**src/rtl/uart_receiver_if.sv**
```systemverilog
// Host-side read port of the UART receiver: read strobe, read data and empty flag.
interface uart_receiver_if #(
    parameter int unsigned DBIT = 8
);
    logic            rd_uart;
    logic [DBIT-1:0] rd_data;
    logic            rx_empty;

    // Host drives the read strobe and consumes data/status.
    modport master (
        output rd_uart,
        input  rd_data,
        input  rx_empty
    );

    // Receiver returns data/status and accepts the read strobe.
    modport slave (
        input  rd_uart,
        output rd_data,
        output rx_empty
    );
endinterface

```
**src/rtl/uart_receiver.sv**
```systemverilog
// 8N1 UART receiver with 16x oversampling baud generator and a small receive FIFO.

// Receive FIFO with registered read data and registered full/empty flags.
module uart_rx_fifo #(
    parameter int unsigned DBIT   = 8,
    parameter int unsigned FIFO_W = 2
) (
    input  logic            clk,
    input  logic            rst_n,
    input  logic            wr,
    input  logic            rd,
    input  logic [DBIT-1:0] w_data,
    output logic [DBIT-1:0] r_data,
    output logic            empty
);
    localparam int unsigned DEPTH = 2 ** FIFO_W;

    logic [DBIT-1:0]   mem [DEPTH];
    logic [FIFO_W-1:0] wr_ptr;
    logic [FIFO_W-1:0] rd_ptr;
    logic [FIFO_W-1:0] wr_ptr_succ;
    logic [FIFO_W-1:0] rd_ptr_succ;
    logic              full;
    logic              wr_en;
    logic              rd_en;

    // A write into a full FIFO is allowed only when a pop frees a slot on the same edge.
    assign rd_en       = rd && !empty;
    assign wr_en       = wr && (!full || rd_en);
    assign wr_ptr_succ = wr_ptr + FIFO_W'(1);
    assign rd_ptr_succ = rd_ptr + FIFO_W'(1);

    // Storage array, no reset needed.
    always_ff @(posedge clk) begin
        if (wr_en) begin
            mem[wr_ptr] <= w_data;
        end
    end

    // Pointers, flags and read data register.
    always_ff @(posedge clk or negedge rst_n) begin
        if (!rst_n) begin
            wr_ptr <= '0;
            rd_ptr <= '0;
            full   <= 1'b0;
            empty  <= 1'b1;
            r_data <= '0;
        end else begin
            if (rd_en) begin
                r_data <= mem[rd_ptr];
                rd_ptr <= rd_ptr_succ;
            end
            if (wr_en) begin
                wr_ptr <= wr_ptr_succ;
            end
            case ({wr_en, rd_en})
                2'b10: begin
                    empty <= 1'b0;
                    full  <= (wr_ptr_succ == rd_ptr);
                end
                2'b01: begin
                    full  <= 1'b0;
                    empty <= (rd_ptr_succ == wr_ptr);
                end
                default: ;
            endcase
        end
    end
endmodule

module uart_receiver #(
    parameter int unsigned DBIT       = 8,
    parameter int unsigned SB_TICK    = 16,
    parameter int unsigned DVSR       = 326,
    parameter int unsigned DVSR_WIDTH = 9,
    parameter int unsigned FIFO_W     = 2
) (
    input  logic          clk,
    input  logic          rst_n,
    input  logic          rx,
    uart_receiver_if.slave host
);
    localparam int unsigned NW = (DBIT > 1) ? $clog2(DBIT) : 1;

    typedef enum logic [1:0] {IDLE, START, DATA, STOP} state_t;

    logic                  rx_meta_q;
    logic                  rx_sync_q;
    logic [DVSR_WIDTH-1:0] baud_q;
    logic [DVSR_WIDTH-1:0] baud_d;
    logic                  s_tick;
    state_t                state_q;
    logic [3:0]            s_q;
    logic [NW-1:0]         n_q;
    logic [DBIT-1:0]       b_q;
    logic                  done_q;
    logic                  rx_done_tick;
    logic [DBIT-1:0]       dout;

    // Two-flop synchroniser for the asynchronous serial line, idles high.
    always_ff @(posedge clk or negedge rst_n) begin
        if (!rst_n) begin
            rx_meta_q <= 1'b1;
            rx_sync_q <= 1'b1;
        end else begin
            rx_meta_q <= rx;
            rx_sync_q <= rx_meta_q;
        end
    end

    // Free-running oversampling tick: one pulse every DVSR clocks.
    assign s_tick = (baud_q == DVSR_WIDTH'(DVSR - 1));
    assign baud_d = s_tick ? '0 : baud_q + DVSR_WIDTH'(1);

    always_ff @(posedge clk or negedge rst_n) begin
        if (!rst_n) begin
            baud_q <= '0;
        end else begin
            baud_q <= baud_d;
        end
    end

    // Frame deserialiser: mid-bit sampling driven by the oversampling tick.
    always_ff @(posedge clk or negedge rst_n) begin
        if (!rst_n) begin
            state_q <= IDLE;
            s_q     <= '0;
            n_q     <= '0;
            b_q     <= '0;
            done_q  <= 1'b0;
        end else begin
            done_q <= 1'b0;
            case (state_q)
                IDLE: begin
                    if (!rx_sync_q) begin
                        state_q <= START;
                        s_q     <= '0;
                    end
                end
                START: begin
                    if (s_tick) begin
                        if (s_q == 4'd7) begin
                            if (!rx_sync_q) begin
                                state_q <= DATA;
                                s_q     <= '0;
                                n_q     <= '0;
                            end else begin
                                // Line went back high before mid start bit: glitch.
                                state_q <= IDLE;
                            end
                        end else begin
                            s_q <= s_q + 4'd1;
                        end
                    end
                end
                DATA: begin
                    if (s_tick) begin
                        if (s_q == 4'd15) begin
                            s_q <= '0;
                            b_q <= {rx_sync_q, b_q[DBIT-1:1]};
                            if (n_q == NW'(DBIT - 1)) begin
                                state_q <= STOP;
                            end else begin
                                n_q <= n_q + NW'(1);
                            end
                        end else begin
                            s_q <= s_q + 4'd1;
                        end
                    end
                end
                STOP: begin
                    if (s_tick) begin
                        if (s_q == 4'(SB_TICK - 1)) begin
                            state_q <= IDLE;
                            done_q  <= 1'b1;
                        end else begin
                            s_q <= s_q + 4'd1;
                        end
                    end
                end
                default: state_q <= IDLE;
            endcase
        end
    end

    assign rx_done_tick = done_q;
    assign dout         = b_q;

    // Completed bytes queue up for the host.
    uart_rx_fifo #(
        .DBIT   (DBIT),
        .FIFO_W (FIFO_W)
    ) m2 (
        .clk    (clk),
        .rst_n  (rst_n),
        .wr     (rx_done_tick),
        .rd     (host.rd_uart),
        .w_data (dout),
        .r_data (host.rd_data),
        .empty  (host.rx_empty)
    );
endmodule

```
**src/flat_wrapper.sv**
```systemverilog
// flat-port wrapper written by rule: the top's interface ports become plain ports
module uart_receiver_flat 
#(
    parameter int unsigned DBIT       = 8,
    parameter int unsigned SB_TICK    = 16,
    parameter int unsigned DVSR       = 326,
    parameter int unsigned DVSR_WIDTH = 9,
    parameter int unsigned FIFO_W     = 2
)
  (clk, rst_n, rx, host_rd_uart, host_rd_data, host_rx_empty);
  uart_receiver_if #(.DBIT(DBIT)) host_i ();
  input  logic clk;
  input  logic rst_n;
  input  logic rx;
  input wire logic [$bits(host_i.rd_uart)-1:0] host_rd_uart;
  output wire logic [$bits(host_i.rd_data)-1:0] host_rd_data;
  output wire logic [$bits(host_i.rx_empty)-1:0] host_rx_empty;
  assign host_i.rd_uart = host_rd_uart;
  assign host_rd_data = host_i.rd_data;
  assign host_rx_empty = host_i.rx_empty;
  uart_receiver #(.DBIT(DBIT), .SB_TICK(SB_TICK), .DVSR(DVSR), .DVSR_WIDTH(DVSR_WIDTH), .FIFO_W(FIFO_W)) u_core (.clk(clk), .rst_n(rst_n), .rx(rx), .host(host_i));
endmodule
```
**config.mk**
```make
export PLATFORM = ihp-sg13g2
export DESIGN_NAME = uart_receiver_flat
export DESIGN_NICKNAME = d
export VERILOG_FILES = /design/src/rtl/uart_receiver_if.sv /design/src/rtl/uart_receiver.sv /design/src/flat_wrapper.sv
export SDC_FILE = /design/constraint.sdc
export NUM_CORES = 1
export LEC_CHECK = 0
export ABC_AREA = 1
export BUFFER_PORTS_ARGS = -buffer_cell sg13g2_buf_2
export CAP_MARGIN = 25
export CORE_UTILIZATION = 40
export DETAILED_ROUTE_END_ITERATION = 10
export SKIP_LAST_GASP = 1
export SLEW_MARGIN = 10
export SYNTH_ARGS = -nofsm -noshare
export SYNTH_HDL_FRONTEND = slang
export SYNTH_HIERARCHICAL = 1
export SYNTH_SLANG_ARGS = --single-unit
```
**constraint.sdc**
```tcl
create_clock -name clk -period 0.96 [get_ports clk]
set_input_delay 0.048 -clock clk [delete_from_list [all_inputs] [get_ports clk]]
set_output_delay 0.048 -clock clk [all_outputs]
set_load 0.01 [all_outputs]
```
==> results of run 1 <==
-- worst min-delay path, delay by kind of cell --
kind	cells	cell delay (ns)
buffers and inverters	3	0.43
-- stage by stage --
step                setup slack (ns)  std cells  instance area, um^2  setup TNS, ns
finish                       -0.0920        592                 8320          -1.03
global route                  -0.173        592                 8320          -2.46
CTS                          -0.0721        583                 8210         -0.710
detailed placement            -0.142        543                 7600          -1.32
global placement             -0.0662        543                 7600         -0.681
floorplan                    -0.0824        465                 6950         -0.584
-- area by class of cell --
class | instances | area [um^2]
Clock buffer | 27 | 464
Fill cell | 956 | 7790
Inverter | 37 | 225
Tie cell | 32 | 232
Clock inverter | 5 | 27.2
Timing Repair Buffer | 106 | 949
Sequential cell | 75 | 3690
Multi-Input combinational cell | 310 | 2730
-- worst paths after layout --
| check | from | endpoint | slack (ns) | cells past startpoint |
|---|---|---|---|---|
| setup / recovery | u_core/baud_q[2] | u_core/state_q[1] | -0.09 | 11 |
| hold / removal | rx | u_core/rx_meta_q | 0.18 | 3 |
| setup reg to reg | u_core/baud_q[2] | u_core/state_q[1] | -0.09 | 11 |
| hold reg to reg | u_core/rx_meta_q | u_core/rx_sync_q | 0.20 | 0 |
| max in group asynchronous | rst_n | u_core/m2/r_data[4] | 0.33 | 3 |
| min in group asynchronous | rst_n | u_core/n_q[2] | 0.32 | 2 |
-- power groups by stage --
| stage | combinational, mW | clock [mW] | sequential [mW] |
|---|---|---|---|
| 6_report | 1.79 | 2.26 | 4.89 |
| 5_1_grt | 2.02 | 2.45 | 4.92 |
| 4_1_cts | 1.78 | 2.32 | 4.88 |
| 3_5_place_dp | 1.73 | 0 | 4.92 |
| 3_3_place_gp | 1.69 | 0 | 4.91 |
| 2_1_floorplan | 1.03 | 0 | 4.90 |
-- registers in the layout, summed over array words and instances, names as in the netlist, 2 cells and up --
name,count
u_core/b_q,8
u_core/baud_q,9
u_core/m2/mem,32
u_core/m2/r_data,8
u_core/m2/rd_ptr,2
u_core/m2/wr_ptr,2
u_core/n_q,3
u_core/s_q,4
u_core/state_q,2
-- timing repair --
action                                  in CTS  in global routing
hold buffers                                 3                  0
pin swaps                                    9                 13
endpoints found under the hold margin        3                  0
cloned                                       0                  0
setup buffers                                6                 10
gates resized for setup                      9                 17
endpoints found under the setup margin      18                 34
-- layout by cell type (no fill, tap or decap), drive strengths merged --
| cell type | instances |
|---|---|
| buf | 130 |
| nand2 | 114 |
| dfrbpq | 75 |
| nor2 | 61 |
| nand3 | 44 |
| inv | 42 |
| a21oi | 32 |
| tiehi | 32 |
| o21ai | 20 |
| nand2b | 9 |
| mux2 | 7 |
| nor2b | 7 |
| xnor2 | 6 |
| nor3 | 6 |
| dlygate4sd3 | 3 |
| xor2 | 2 |
| and2 | 1 |
| a22oi | 1 |
-- cell families after synthesis --
family                 Yosys count  share of synthesized area [%]
multiplexers                     7                           1.89
XOR/XNOR                         8                           1.73
flip-flops                      75                           54.7
buffers and inverters           48                           5.43
AO/OA/AOI/OAI                   53                           7.18
other                            1                          0.108
AND/OR/NAND/NOR                242                           29.0
-- metal layers --
metal	routed length, um	share of wire (%)
Metal5	0	0
Metal2	6300	56
Metal4	166	1.5
Metal3	4730	42
==> qor.yml, run 1 <==
status: "complete, but fails checks"
violations: "max-fanout violations, negative setup slack"
ys_seq_area_share_pct: 54.7
critPathBufInv: 2
die_w_um: 165
cts_tree: "done"
p_leak_nw: 524
clk_pin_slew_ns: 0.03
holdWs_ns: 0.176
grt_max_degree: 17
timing.final.crit_share_pct: 110
hold_class: "in2reg"
worst_pin_slew_ns: 0.231
synth_cell_types: 25
grtUsagemetal2_pct: 15.3
die_area_um2: 27100
max_stage_delay_ns: 0.20
grtUsagemetal3_pct: 9.21
drc: 0
hold_violations: 0
totalWireLength_mm: 11.2
track_usage_pct: 5.97
cts_htree_levels: 4
drive_above_1_share_pct: 16.0
hpwl_mm: 8.51
synth_ff_type: "dfrbpq_1"
start_kind: "register"
numClockSinks: 75
ios: 13
drtIter0Drc: 132
crit_path_cell_trace: "inv_4, nor2_2, nand2_2, nor2b_2, nand3_1, buf_2, nand2_1, nand2_1, nor2_1, nand2_1, nand2_1"
yosysWarnings: 5
drv_cap: 0
synth_top_area_cell: "dfrbpq_1"
synthTopCellsByCount: "nand2_1, dfrbpq_1, nor2_1"
grt_overflow: 0
vias: 3142
fmax_mhz: 951
cpMostUsedCell: "nand2_1"
cp_max_fo: 3
yosysMostFrequentCell: "nand2_1"
core_um2: 16100
setup_viol_count_final: 17
clockBufferDepth: 2
grt_first_pass_wirelength_mm: 18.4
rsz0062_at_grt: "yes"
io_buffers: 12
clock_latency_ns: 0.34
synth_area_leaders: "dfrbpq_1, nand2_1, nor2_1, nand3_1, a21oi_1"
worstPathRequired_ns: 1.18
min_period_ns: 1.05
powerDensity_nw_per_um2: 1070
antenna_found_initial: 0
crit_family: "simple AND/OR/NAND/NOR gates"
avgViaCountPerCell: 5.31
root_buffer: "buf_4"
internal-power_mw: 6.91
p_sw_share_pct: 22.7
fin_skew_ns: 0.00706
endpoint_kind: "register"
utilization_pct: 51.7
synth_top_area_share_pct: 54.7
grt.busiest_layer: "Metal2"
metal4_usage_pct: 0.0676
clockPowerShare_pct: 25.3
synth.avg_cell_area_um2: 15.5
drv_fanout: 1
net-switching-power_mw: 2.03
row_count: 33
pwr-share-comb_pct: 20.0
power.share.sequential_pct: 54.7
setup_slack_ns: -0.0920
tap_cells: 0
netlist_area_um2: 6720
gp_congestion: 0.450
cts_buffers: 17
fp.dieH_um: 165
arrival_ns: 1.27
finalPower_mw: 8.94
slew_headroom_pct: 90.8
finalMaxSlewViolations: 0
dr.pass1.iters: 4
start_util_pct: 41.7
area.growth.synth_to_final_pct: 23.8
grt_pass1_vias: 3206
nets: 583
ant_nets: 0
antenna_cells: 0
ys_ff_latch: 75
avgRoutedWirePerCell_um: 18.9
synthCells: 434
crit_path_top_delay_cell: "dfrbpq_2"
ir_drop_mv: 11.9
crit_type: "reg2reg"
No activity file was read; power rests on OpenSTA's default activity.
==> run 2, diff against run 1 <==
Clock period 0.96 ns to 1.3 ns, I/O delays scaled along.
==> qor.yml, run 2 (synthesis results as in run 1) <==
status: "complete, but fails checks"
violations: "max-fanout violations"
root_buffer: "buf_4"
row_count: 33  # unchanged
grt_max_degree: 17  # unchanged
utilization_pct: 47.3  # -4.3 points
hpwl_mm: 7.85  # -7.8%
reg_top3: "u_core/m2/mem x32, u_core/baud_q x9"
holdWs_ns: 0.196  # +0.0194 ns
finalMaxSlewViolations: 0  # unchanged
drc: 0  # unchanged
net-switching-power_mw: 1.40  # -31%
arrival_ns: 1.36  # +0.09 ns
numClockSinks: 75  # unchanged
wl_metal3_mm: 4.52  # -4.6%
multi_input_area_um2: 2680  # -1.7%
drive_above_1_share_pct: 10.7  # -5.3 points
r2r_end: "u_core/b_q[3]"
crit_end: "u_core/b_q[3]"
power.share.sequential_pct: 58.1  # +3.4 points
slew_headroom_pct: 85.8  # -5.0 points
dr.pass1.iters: 4  # unchanged
track_usage_pct: 5.72  # -0.25 points
wl_metal4_um: 172  # +3.6%
place.detailed.instances: 497  # -8.5%
pwr-share-comb_pct: 17.2  # -2.8 points
hold_violations: 0  # unchanged
p_leak_nw: 560  # +6.8%
cts_htree_levels: 4  # unchanged
vias: 2909  # -7.4%
final_cells: 522  # -12%
regMostFlops: "u_core/m2/mem"
rsz0062_at_grt: "no"
post-cts-setup-buffers: 0  # -6
grt_first_pass_wirelength_mm: 17.5  # -4.6%
min-delay-start: "u_core/rx_meta_q"
fin_skew_ns: 0.00566  # -0.00141 ns
core_um2: 16100  # unchanged
clock_latency_ns: 0.33  # about the same
setup_tns_ns: 0  # +1.03 ns
antenna_found_initial: 0  # unchanged
internal-power_mw: 4.82  # -30%
ios: 13  # unchanged
fmax_mhz: 875  # -8.0%
setup_viol_count_final: 0  # -17
ant_nets: 0  # unchanged
crit_type: "reg2reg"
tap_cells: 0  # unchanged
ff_latch_area_um2: 3670  # -0.44%
antenna_cells: 0  # unchanged
cts_buffers: 17  # unchanged
hold_class: "reg2reg"
rr_startpoint: "u_core/baud_q[0]"
grt_pass1_vias: 2966  # -7.5%
timing.final.crit_share_pct: 87.9  # -22 points
clockPowerShare_pct: 24.7  # -0.6 points
rr_worst_depth: 7  # -4
gp_congestion: 0.452  # +0.44%
postPlaceCellArea_um2: 7150  # -6.0%
drtIter0Drc: 108  # -18%
final_cell_mix: "nand2_1, dfrbpq_1, nor2_1"
final_cell_area_um2: 7620  # -8.4%
clockBufferDepth: 2  # unchanged
drv_fanout: 1  # unchanged
die_w_um: 165  # unchanged
r2r_slack_ns: 0.16  # +0.25 ns
cp_max_fo: 8  # +5
cts_tree: "done"
io_buffers: 12  # unchanged
die_area_um2: 27100  # unchanged
avgViaCountPerCell: 5.57  # +5.0%
largest_register_ffs: 32  # unchanged
ir_drop_mv: 16.4  # +37%
grt_overflow: 0  # unchanged
avgRoutedWirePerCell_um: 20.1  # +6.1%
drv_cap: 0  # unchanged
p_sw_share_pct: 22.5  # -0.23 points
endpoint_kind: "register"
cp-startpoint: "u_core/baud_q[0]"
layout_commonest_cell: "nand2_1"
fp.dieH_um: 165  # unchanged
start_util_pct: 41.7  # unchanged
worst_pin_slew_ns: 0.357  # +0.126 ns
wl_metal2_mm: 5.78  # -8.2%
clk_pin_slew_ns: 0.03  # about the same
nets: 523  # -10%
worstPathRequired_ns: 1.52  # +0.34 ns
min_period_ns: 1.14  # +0.0909 ns
totalWireLength_mm: 10.5  # -6.5%
area.growth.synth_to_final_pct: 13.4
powerDensity_nw_per_um2: 817  # -24%
fillCellCount: 976  # +2.1%
start_kind: "register"
[run 2: changes by cell type in the layout (fill, tap and decap cells not counted), moves of 6 or more]
cell,change
buf_1,-52
buf_2,-11
dfrbpq_1,+9
dfrbpq_2,-9
buf_8,-6
nand2_1,+6
nand2_2,-6
[run 2: area by class of cell]
| type | instances | share of cell area, % |
|---|---|---|
| Multi-Input combinational cell | 310 | 35.2 |
| Clock inverter | 5 | 0.357 |
| Tie cell | 32 | 3.05 |
| Sequential cell | 75 | 48.2 |
| Inverter | 37 | 2.93 |
| Timing Repair Buffer | 46 | 5.10 |
| Clock buffer | 17 | 5.14 |
[run 2: per-stage QoR]
step | setup WS (ns) | power (mW)
finish | 0.157 | 6.22
floorplan | 0.245 | 4.37
global route | 0.0376 | 6.55
CTS | 0.150 | 6.27
global placement | 0.167 | 4.70
detailed placement | 0.152 | 4.70
[run 2: worst min path at each step]
stage | slack [ns] | to | depth (start not counted)
final | 0.20 | u_core/rx_sync_q | 0
after global placement | 0.18 | u_core/rx_meta_q | 2
after global routing | 0.20 | u_core/rx_meta_q | 3
after floorplan | 0.12 | u_core/rx_meta_q | 1
after detailed placement | 0.18 | u_core/rx_meta_q | 2
after CTS | 0.19 | u_core/rx_meta_q | 3
[run 2: layer usage]
layer | GRT usage (%) | up-vias | share of wire (%)
Metal5 | 0 | - | 0
Metal3 | 8.90 | 35 | 43
Metal2 | 14.6 | 1286 | 55
Metal4 | 0 | 0 | 1.6
Metal1 | - | 1588 | -
[run 2: power by group through the flow]
stage                     registers [mW]  clock network (mW)  logic (mW)
final                               3.61                1.54        1.07
after CTS                           3.62                1.58        1.07
after global routing                3.64                1.67        1.24
after floorplan                     3.62                   0       0.754
after global placement              3.64                   0        1.06
after detailed placement            3.65                   0        1.06
[run 2: repair_timing]
| action | CTS | global route |
|---|---|---|
| endpoints found under the setup margin | 0 | 4 |
| endpoints found under the hold margin | 3 | 0 |
| hold buffers | 3 | 0 |
| resized for setup | 0 | 2 |
[run 2: worst max-delay path, stage by stage, from the launching register on]
cell      delay (ns)
dfrbpq_1        0.22
inv_4           0.04
nor2_2          0.05
nor2b_2         0.13
nand3_1         0.11
nor2_2          0.08
buf_1           0.20
mux2_1          0.20
